[src/rtl/pwm_pkg.sv]
// Shared definitions for the PWM generator / capture pair: default widths and the
// capture FSM state encoding.
package pwm_pkg;

  localparam int PWM_DATA_W      = 8;
  localparam int PWM_WINDOW_LOG2 = 8;

  typedef logic [0:0] pwm_state_t;
  localparam pwm_state_t PRIME = 1'b0;
  localparam pwm_state_t RUN   = 1'b1;

  function automatic logic maj3(input logic a, input logic b, input logic c);
    return (a & b) | (a & c) | (b & c);
  endfunction

endpackage

[src/rtl/pwm_sync_filter.sv]
// Two-flop synchronizer for the asynchronous PWM line, optionally followed by a
// 3-sample majority filter when PWM_CAPTURE_FILTER_EN is defined.
module pwm_sync_filter
  import pwm_pkg::*;
(
  input  logic CLK_i,
  input  logic RST_i,
  input  logic PWM_i,
  output logic S_o
);

  logic [1:0] sync_q;

  always_ff @(posedge CLK_i) begin
    if (RST_i) sync_q <= '0;
    else       sync_q <= {sync_q[0], PWM_i};
  end

`ifdef PWM_CAPTURE_FILTER_EN
  logic [1:0] hist_q;
  logic       filt_q;

  // Median of three consecutive synchronized samples drops single-cycle glitches.
  always_ff @(posedge CLK_i) begin
    if (RST_i) begin
      hist_q <= '0;
      filt_q <= 1'b0;
    end else begin
      hist_q <= {hist_q[0], sync_q[1]};
      filt_q <= maj3(sync_q[1], hist_q[0], hist_q[1]);
    end
  end

  assign S_o = filt_q;
`else
  assign S_o = sync_q[1];
`endif

endmodule

[src/rtl/pwm_capture.sv]
// Duty-cycle decoder: counts high samples of the synchronized PWM line over a
// power-of-two window. Optional input glitch filter via PWM_CAPTURE_FILTER_EN.
module pwm_capture
  import pwm_pkg::*;
#(
  parameter int DATA_W      = PWM_DATA_W,
  parameter int WINDOW_LOG2 = PWM_WINDOW_LOG2
) (
  input  logic              CLK_i,
  input  logic              RST_i,
  input  logic              EN_i,
  input  logic              PWM_i,
  output logic [DATA_W-1:0] DUTY_o,
  output logic              VALID_o,
  output logic              STATIC_o,
  output logic              LEVEL_o
);

  localparam logic [WINDOW_LOG2:0] DUTY_MAX = (WINDOW_LOG2+1)'((1 << DATA_W) - 1);

  logic s;

  pwm_sync_filter u_sync (
    .CLK_i (CLK_i),
    .RST_i (RST_i),
    .PWM_i (PWM_i),
    .S_o   (s)
  );

  pwm_state_t             state_q, state_d;
  logic [WINDOW_LOG2-1:0] win_cnt_q, win_cnt_d;
  logic [WINDOW_LOG2:0]   ones_q, ones_d;
  logic                   edge_q, edge_d;
  logic                   s_prev_q;
  logic [DATA_W-1:0]      duty_q, duty_d;
  logic                   valid_q, valid_d;
  logic                   static_q, static_d;
  logic                   level_q, level_d;

  logic                   win_end;
  logic [WINDOW_LOG2:0]   ones_total;
  logic [WINDOW_LOG2:0]   shifted;
  logic                   edge_total;

  // Totals include the current sample so the window-end cycle is counted too.
  assign win_end    = &win_cnt_q;
  assign ones_total = ones_q + (WINDOW_LOG2+1)'(s);
  assign edge_total = edge_q | (s ^ s_prev_q);
  assign shifted    = ones_total >> (WINDOW_LOG2 - DATA_W);

  always_comb begin
    state_d   = state_q;
    win_cnt_d = win_cnt_q;
    ones_d    = ones_q;
    edge_d    = edge_q;
    duty_d    = duty_q;
    valid_d   = 1'b0;
    static_d  = static_q;
    level_d   = level_q;
    if (!EN_i) begin
      state_d   = PRIME;
      win_cnt_d = '0;
      ones_d    = '0;
      edge_d    = 1'b0;
    end else begin
      win_cnt_d = win_cnt_q + WINDOW_LOG2'(1);
      if (win_end) begin
        ones_d = '0;
        edge_d = 1'b0;
        if (state_q == PRIME) begin
          state_d = RUN;
        end else begin
          duty_d   = (shifted > DUTY_MAX) ? DUTY_MAX[DATA_W-1:0] : shifted[DATA_W-1:0];
          static_d = ~edge_total;
          level_d  = s;
          valid_d  = 1'b1;
        end
      end else begin
        ones_d = ones_total;
        edge_d = edge_total;
      end
    end
  end

  always_ff @(posedge CLK_i) begin
    if (RST_i) begin
      state_q   <= PRIME;
      win_cnt_q <= '0;
      ones_q    <= '0;
      edge_q    <= 1'b0;
      s_prev_q  <= 1'b0;
      duty_q    <= '0;
      valid_q   <= 1'b0;
      static_q  <= 1'b1;
      level_q   <= 1'b0;
    end else begin
      state_q   <= state_d;
      win_cnt_q <= win_cnt_d;
      ones_q    <= ones_d;
      edge_q    <= edge_d;
      s_prev_q  <= s;
      duty_q    <= duty_d;
      valid_q   <= valid_d;
      static_q  <= static_d;
      level_q   <= level_d;
    end
  end

  assign DUTY_o   = duty_q;
  assign VALID_o  = valid_q;
  assign STATIC_o = static_q;
  assign LEVEL_o  = level_q;

endmodule

[config.mk]
export PLATFORM = ihp-sg13g2
export DESIGN_NAME = pwm_capture
export DESIGN_NICKNAME = d
export VERILOG_FILES = /design/src/rtl/pwm_pkg.sv /design/src/rtl/pwm_sync_filter.sv /design/src/rtl/pwm_capture.sv
export SDC_FILE = /design/constraint.sdc
export NUM_CORES = 1
export LEC_CHECK = 0
export BUFFER_PORTS_ARGS = -buffer_cell sg13g2_buf_2
export CAP_MARGIN = 5
export CORE_AREA = 25 25 97 100
export CTS_BUF_LIST = sg13g2_buf_2 sg13g2_buf_4 sg13g2_buf_8
export CTS_CLUSTER_DIAMETER = 200
export DETAILED_ROUTE_END_ITERATION = 8
export DIE_AREA = 0 0 122 125
export PLACE_DENSITY = 0.78
export SETUP_SLACK_MARGIN = 0.05
export SLEW_MARGIN = 20
export SYNTH_ARGS = -nofsm -noshare
export SYNTH_HDL_FRONTEND = slang
export SYNTH_SLANG_ARGS = --single-unit
[constraint.sdc]
create_clock -name CLK_i -period 1.1 [get_ports CLK_i]
set_input_delay 0.22 -clock CLK_i [delete_from_list [all_inputs] [get_ports CLK_i]]
set_output_delay 0.22 -clock CLK_i [all_outputs]
set_load 0.005 [all_outputs]
==> impl_metrics.toml, run 1 <==
[timing]
drv_fanout = 0
fin_skew_ns = 0.003244
timing.fmax_mhz = 965.6
slew_viol_final = 0
finalSetupViolCount = 0
slew_headroom_pct = 93.22
worst_pin_slew_ns = 0.1699
layout_setup_ws_ns = 0.06435
hold_viol = 0
period_minus_slack_ns = 1.036
post-route-period-util_pct = 94.15
grt_setup_unrepaired = "yes"

[critical_path]
endpoint = "DUTY_o[7]$_SDFFE_PP0P_"
r2r_start = "win_cnt_q[2]$_SDFF_PP0_"
start_kind = "register"
cp.required_ns = 1.20
cp_max_fo = 5
path_class = "reg -> reg"
worstRegToRegCells = 5
end_kind = "register"
cp_data_arrival_time_ns = 1.14
reg2reg_setup_slack_ns = 0.06
r2r-end = "DUTY_o[7]$_SDFFE_PP0P_"
startpoint = "win_cnt_q[2]$_SDFF_PP0_"

[floorplanning]
core_sq_um = 5137
start_util_pct = 51.89
dieArea_sq_um = 15250
die_h_um = 125
nWellTaps = 0
std_cell_rows = 19
io_pins = 15
dieWidth_um = 122

[clock_tree]
cts_buffers = 9
max-clock-path-buffers = 2
cts.htree.levels = 3
cts_tree = "built"
cts_root_buffer = "buf_4"
cts.sinks = 33
clk_latency_ns = 0.22
clk_pin_slew_ns = 0.04

[yosys]
synth-seq-area-share_pct = 60.65
ys_warn_count = 1
synth_area_per_cell_sq_um = 19.18
netlist_instances = 139
yosysUniqueCellTypes = 22
synth_area_sq_um = 2665
ys_seq_elements = 33

[layout]
fill_cells = 262
antenna_cells = 0
layout_commonest_cell = "tiehi"
fin_nets = 216
layout_common_cells = "tiehi (33), dfrbpq_1 (31), buf_2 (17), nor2_1 (16), buf_1 (15)"
drive_gt1_share_pct = 16.13
syn2layout_area_growth_pct = 24.85

[grt]
grt_pass1_wl_um = 6962
antenna_found_initial = 0
grt_start_max_net_pins = 9
gr-total-overflow = 0
track_usage_pct = 4.356
first_global_vias = 1185

[power_and_ir_drop]
p_leak_uw = 0.1263
power.density_nw_per_um2 = 686.6
power_uw = 2285
peakVddDrop_uv = 4804

[drt]
wl_per_cell_um = 19.33
vias = 1137
viasPerCell = 5.240
wirelength_um = 4194
drt_iter0_drc = 72
drcViolationCount = 0
ant_nets = 0
drtPass1Iterations = 4

[placed_design]
dp_hpwl_um = 3242
io_buffers = 14
place_congestion = 0.4570
place_ws_ns = 0.02236

[run]
maxCapViolations = 0

[outcome]
outcome = "finished clean"

[hold_path]
min_path_type = "in -> reg"
==> synth_stat cells, drive strengths merged <==
library cell | instances | area [sq um]
a21oi | 14 | 127.0
and2 | 4 | 36.29
and3 | 4 | 50.80
and4 | 4 | 58.06
buf | 5 | 56.25
dfrbpq | 33 | 1617
inv | 5 | 27.22
nand2 | 10 | 72.58
nand2b | 1 | 9.072
nand3 | 5 | 45.36
nand3b | 3 | 38.10
nand4 | 4 | 43.55
nor2 | 16 | 116.1
nor2b | 3 | 27.22
nor4 | 1 | 21.77
o21ai | 12 | 108.9
or3 | 1 | 14.52
tiehi | 1 | 7.258
xnor2 | 5 | 72.58
xor2 | 8 | 116.1
==> routing by layer <==
metal | track usage (%) | vias to the layer above | wire length (um)
Metal1 | - | 620 | -
Metal3 | 5.852 | 29 | 1678
Metal5 | 0 | - | 0
Metal2 | 12.16 | 488 | 2384
Metal4 | 0.06050 | 0 | 131
==> stage by stage <==
step           hold WS (ns)  area (sq um)  instances  utilization, %  TNS (ns)
2_1_floorplan        0.2432          2905        171               -   -0.2600
4_1_cts              0.1389          3270        213           63.65         0
3_3_place_gp         0.2520          3097        197           60.30         0
3_5_place_dp         0.2607          3097        197           60.30         0
6_report             0.1512          3328        217           64.78         0
5_1_grt              0.1234          3328        217           64.78         0
==> worst max-delay path: stages (launching register included) <==
cell      delay (ns)
dfrbpq_1        0.21
and4_1          0.19
and4_2          0.23
buf_2           0.11
and3_1          0.13
a21oi_1         0.06
==> timing repair <==
item / CTS / global route
hold buffers: 0 / 0
setup buffers: 0 / 4
endpoints found under the setup margin: 5 / 20
gates resized for setup: 2 / 7
pin swaps: 1 / 6
==> worst min-delay path by stage <==
stage / startpoint / end / slack (ns) / cells past startpoint
6_report: PWM_i / u_sync.sync_q[0]$_SDFF_PP0_ / 0.15 / 2
4_1_cts: PWM_i / u_sync.sync_q[0]$_SDFF_PP0_ / 0.14 / 2
2_1_floorplan: u_sync.sync_q[0]$_SDFF_PP0_ / u_sync.sync_q[1]$_SDFF_PP0_ / 0.24 / 1
3_5_place_dp: u_sync.sync_q[0]$_SDFF_PP0_ / u_sync.sync_q[1]$_SDFF_PP0_ / 0.26 / 1
5_1_grt: PWM_i / u_sync.sync_q[0]$_SDFF_PP0_ / 0.12 / 2
3_3_place_gp: u_sync.sync_q[0]$_SDFF_PP0_ / u_sync.sync_q[1]$_SDFF_PP0_ / 0.25 / 1
==> cells by family after synthesis <==
logic type / synth area share [%]
XOR/XNOR: 7.080
AND/OR/NAND/NOR: 20.01
flip-flops: 60.65
other: 0.2723
AO/OA/AOI/OAI: 8.850
buffers and inverters: 3.131
==> sequential cells by signal, summed over array words and instances, names as in the netlist <==
name and flops:
DUTY_o 8, LEVEL_o 1, STATIC_o 1, VALID_o 1
edge_q 1, ones_q 9, s_prev_q 1, state_q 1
u_sync.sync_q 2, win_cnt_q 8
==> final cells by class <==
class,instances,area (sq um),share of cell area (%)
multi-input cells,95,965.3,29.01
tie cells,33,239.5,7.197
clock inverters,7,38.10,1.145
repair buffers,35,306.6,9.215
flip-flops and latches,33,1620,48.69
inverters,5,27.22,0.8179
clock buffers,9,130.6,3.926
==> where the power goes <==
group	switching [uW]	internal, uW
clock network	291	318
logic	32.9	12.8
registers	2.78	1630
Note: power is estimated with default switching activity, not from simulation.
==> run 2, diff against run 1 <==
Settings changed: ABC_AREA set to 1, CORE_AREA 25 25 97 100 to 25 25 98 101, DIE_AREA 0 0 122 125 to 0 0 123 126, PLACE_DENSITY 0.78 to 0.77.
==> run 2 against run 1 <==
Effect of this change: critical path type unchanged; register-to-register slack worse by 0.22 ns; utilization increased by 8.8 points; clock skew is essentially flat; the run now ends with setup timing unresolved; setup slack worse by 0.22 ns.
==> impl_metrics.toml, run 2 <==
[outcome]
outcome = "complete, but fails checks"
violations = "setup timing"

[layout]
top_register = "ones_q"
utilization_pct = 73.54
seq_area_sq_um = 1626
syn2layout_area_growth_pct = 41.04
drive_gt1_share_pct = 33.96
fin_nets = 264
antenna_cells = 0
final_cells = 265
multiInputGateArea_sq_um = 1119
fill_cells = 240
largest_reg_flops = 9
layout_common_cells = "tiehi (33), buf_1 (33), dfrbpq_1 (28), inv_1 (22), buf_2 (19)"

[drt]
drt_iter0_drc = 101
drcViolationCount = 0
drtPass1Iterations = 4
vias = 1318
ant_nets = 0
metal3_length_um = 1798
viasPerCell = 4.974
wl_per_cell_um = 20.95
wirelength_um = 5551
wl_metal4_um = 318
wl_metal2_um = 3433

[yosys]
synth_top_area_cell = "dfrbpq_1"
synth_top_cells_by_count = "dfrbpq_1 (33), nor2_1 (22), nand2_1 (21)"
netlist_instances = 161
synth_area_sq_um = 2714
synth_top_area_share_pct = 59.56
synthTopCellsByArea = "dfrbpq_1 (60%), nor2_1 (5.9%), nand2_1 (5.6%), nor2b_1 (4.0%), a21oi_1 (3.7%)"
yosys.cell_count.top_type = "dfrbpq_1"
ys_seq_elements = 33
synth_ff_type = "dfrbpq_1"
yosysUniqueCellTypes = 19
synth_area_per_cell_sq_um = 16.86
ys_warn_count = 1
synth-seq-area-share_pct = 59.56

[critical_path]
cp.required_ns = 1.19
r2r_start = "win_cnt_q[0]$_SDFF_PP0_"
cp_max_fo = 5
end_kind = "register"
cp_data_arrival_time_ns = 1.35
path_class = "reg -> reg"
r2r-end = "DUTY_o[6]$_SDFFE_PP0P_"
start_kind = "register"
reg2reg_setup_slack_ns = -0.16
worstRegToRegCells = 12

[placed_design]
dp_hpwl_um = 3417
io_buffers = 14
place_inst = 228
place_congestion = 0.4460

[timing]
hold_viol = 0
slew_viol_final = 0
finalSetupViolCount = 22
timing.fmax_mhz = 794.4
layout_setup_ws_ns = -0.1588
grt_setup_unrepaired = "yes"
worst_pin_slew_ns = 0.2181
period_minus_slack_ns = 1.259
fin_skew_ns = 0.003427
drv_fanout = 0
slew_headroom_pct = 91.30
post-route-period-util_pct = 114.4

[power_and_ir_drop]
power.density_nw_per_um2 = 602.1
p_leak_uw = 0.1084
peakVddDrop_uv = 10300

[clock_tree]
cts_buffers = 9
cts.sinks = 33
cts_root_buffer = "buf_4"
cts.htree.levels = 3
clk_latency_ns = 0.22
max-clock-path-buffers = 2
clk_pin_slew_ns = 0.04
cts_tree = "built"
hold_buffers = 0

[hold_path]
min-delay-start = "PWM_i"
min_path_cells = 2
holdPathEnd = "u_sync.sync_q[0]$_SDFF_PP0_"
min_path_type = "in -> reg"

[grt]
grt_pass1_wl_um = 8301
antenna_found_initial = 0
grt_start_max_net_pins = 9
grt_use_metal4_pct = 0.08971
track_usage_pct = 4.878
use_metal3_pct = 6.289
metal2_usage_pct = 14.17
first_global_vias = 1351
busiest_layer = "Metal2"
gr-total-overflow = 0

[floorplanning]
nWellTaps = 0
dieWidth_um = 123
start_util_pct = 52.14
dieArea_sq_um = 15500
io_pins = 15
die_h_um = 126
std_cell_rows = 19
core_sq_um = 5206

[run]
maxCapViolations = 0
## run 2: changes by cell type after synthesis, moves of 4 or more
cell,previous run,this run
inv_1,5,18
nor3_1,0,8
nand2b_1,1,8
and2_1,4,0
and3_1,4,0
xor2_1,8,3
and4_1,4,0
nor2_1,16,22
o21ai_1,12,0
nor2b_1,3,12
nand2_2,0,5
nand2_1,10,21
## run 2: routing by layer
metal	part of all wire [%]	vias up
Metal1	-	700
Metal2	62	567
Metal3	32	51
Metal4	5.7	0
Metal5	0	-
## run 2: kinds of logic after synthesis
family,share of synthesized area (%)
flip-flops,59.56
buffers and inverters,4.947
other,0.2674
AND/OR/NAND/NOR,27.81
AO/OA/AOI/OAI,3.676
XOR/XNOR,3.743
## run 2: where the power goes
group          total [uW]  switching (uW)  internal [uW]
combinational        61.7            40.3           21.4
clock                 613             294            318
sequential           1630            2.99           1630
total                2310             338           1970
## run 2: area by class of cell
class,instances,area share (%)
repair buffers,59,14.83
tie cells,33,6.256
multi-input cells,106,29.24
clock inverters,7,0.9953
clock buffers,9,3.412
flip-flops and latches,33,42.46
inverters,18,2.796
## run 2: how the worst max path moves through the flow
stage,startpoint,end,cells after the start
2_1_floorplan,u_sync.sync_q[1]$_SDFF_PP0_,DUTY_o[0]$_SDFFE_PP0P_,8
3_3_place_gp,win_cnt_q[1]$_SDFF_PP0_,DUTY_o[0]$_SDFFE_PP0P_,11
3_5_place_dp,win_cnt_q[1]$_SDFF_PP0_,DUTY_o[1]$_SDFFE_PP0P_,11
4_1_cts,win_cnt_q[1]$_SDFF_PP0_,DUTY_o[1]$_SDFFE_PP0P_,12
5_1_grt,win_cnt_q[0]$_SDFF_PP0_,DUTY_o[6]$_SDFFE_PP0P_,12
6_report,win_cnt_q[0]$_SDFF_PP0_,DUTY_o[6]$_SDFFE_PP0P_,12
## run 2: worst max-delay path, stage by stage, from the launching register on
cell	delay, ns
dfrbpq_2	0.19
nand2_2	0.06
nor2b_2	0.07
nand2_2	0.07
nor2b_2	0.07
nand2_2	0.07
nor3_2	0.12
nand2b_1	0.10
buf_8	0.10
buf_4	0.08
nand2b_1	0.04
nand2_1	0.07
a21oi_2	0.09
## run 2: timing repair
item                                    in CTS  in global routing
pin swaps                                    8                 15
endpoints found under the setup margin      20                 25
setup buffers                               29                  7
gates resized for setup                     19                 41
## run 2: metrics by stage
| step | hold slack (ns) | power [uW] | area, sq um | setup slack (ns) | setup TNS [ns] |
|---|---|---|---|---|---|
| detailed placement | 0.2576 | 1693 | 3215 | -0.1227 | -0.6710 |
| global placement | 0.2546 | 1691 | 3215 | -0.03798 | -0.1098 |
| floorplan | 0.2431 | 1676 | 2948 | -0.01447 | -0.1026 |
| CTS | 0.1397 | 2302 | 3667 | -0.04277 | -0.2877 |
| finish | 0.1505 | 2305 | 3828 | -0.1588 | -1.706 |
| global route | 0.1271 | 2383 | 3828 | -0.2565 | -3.617 |
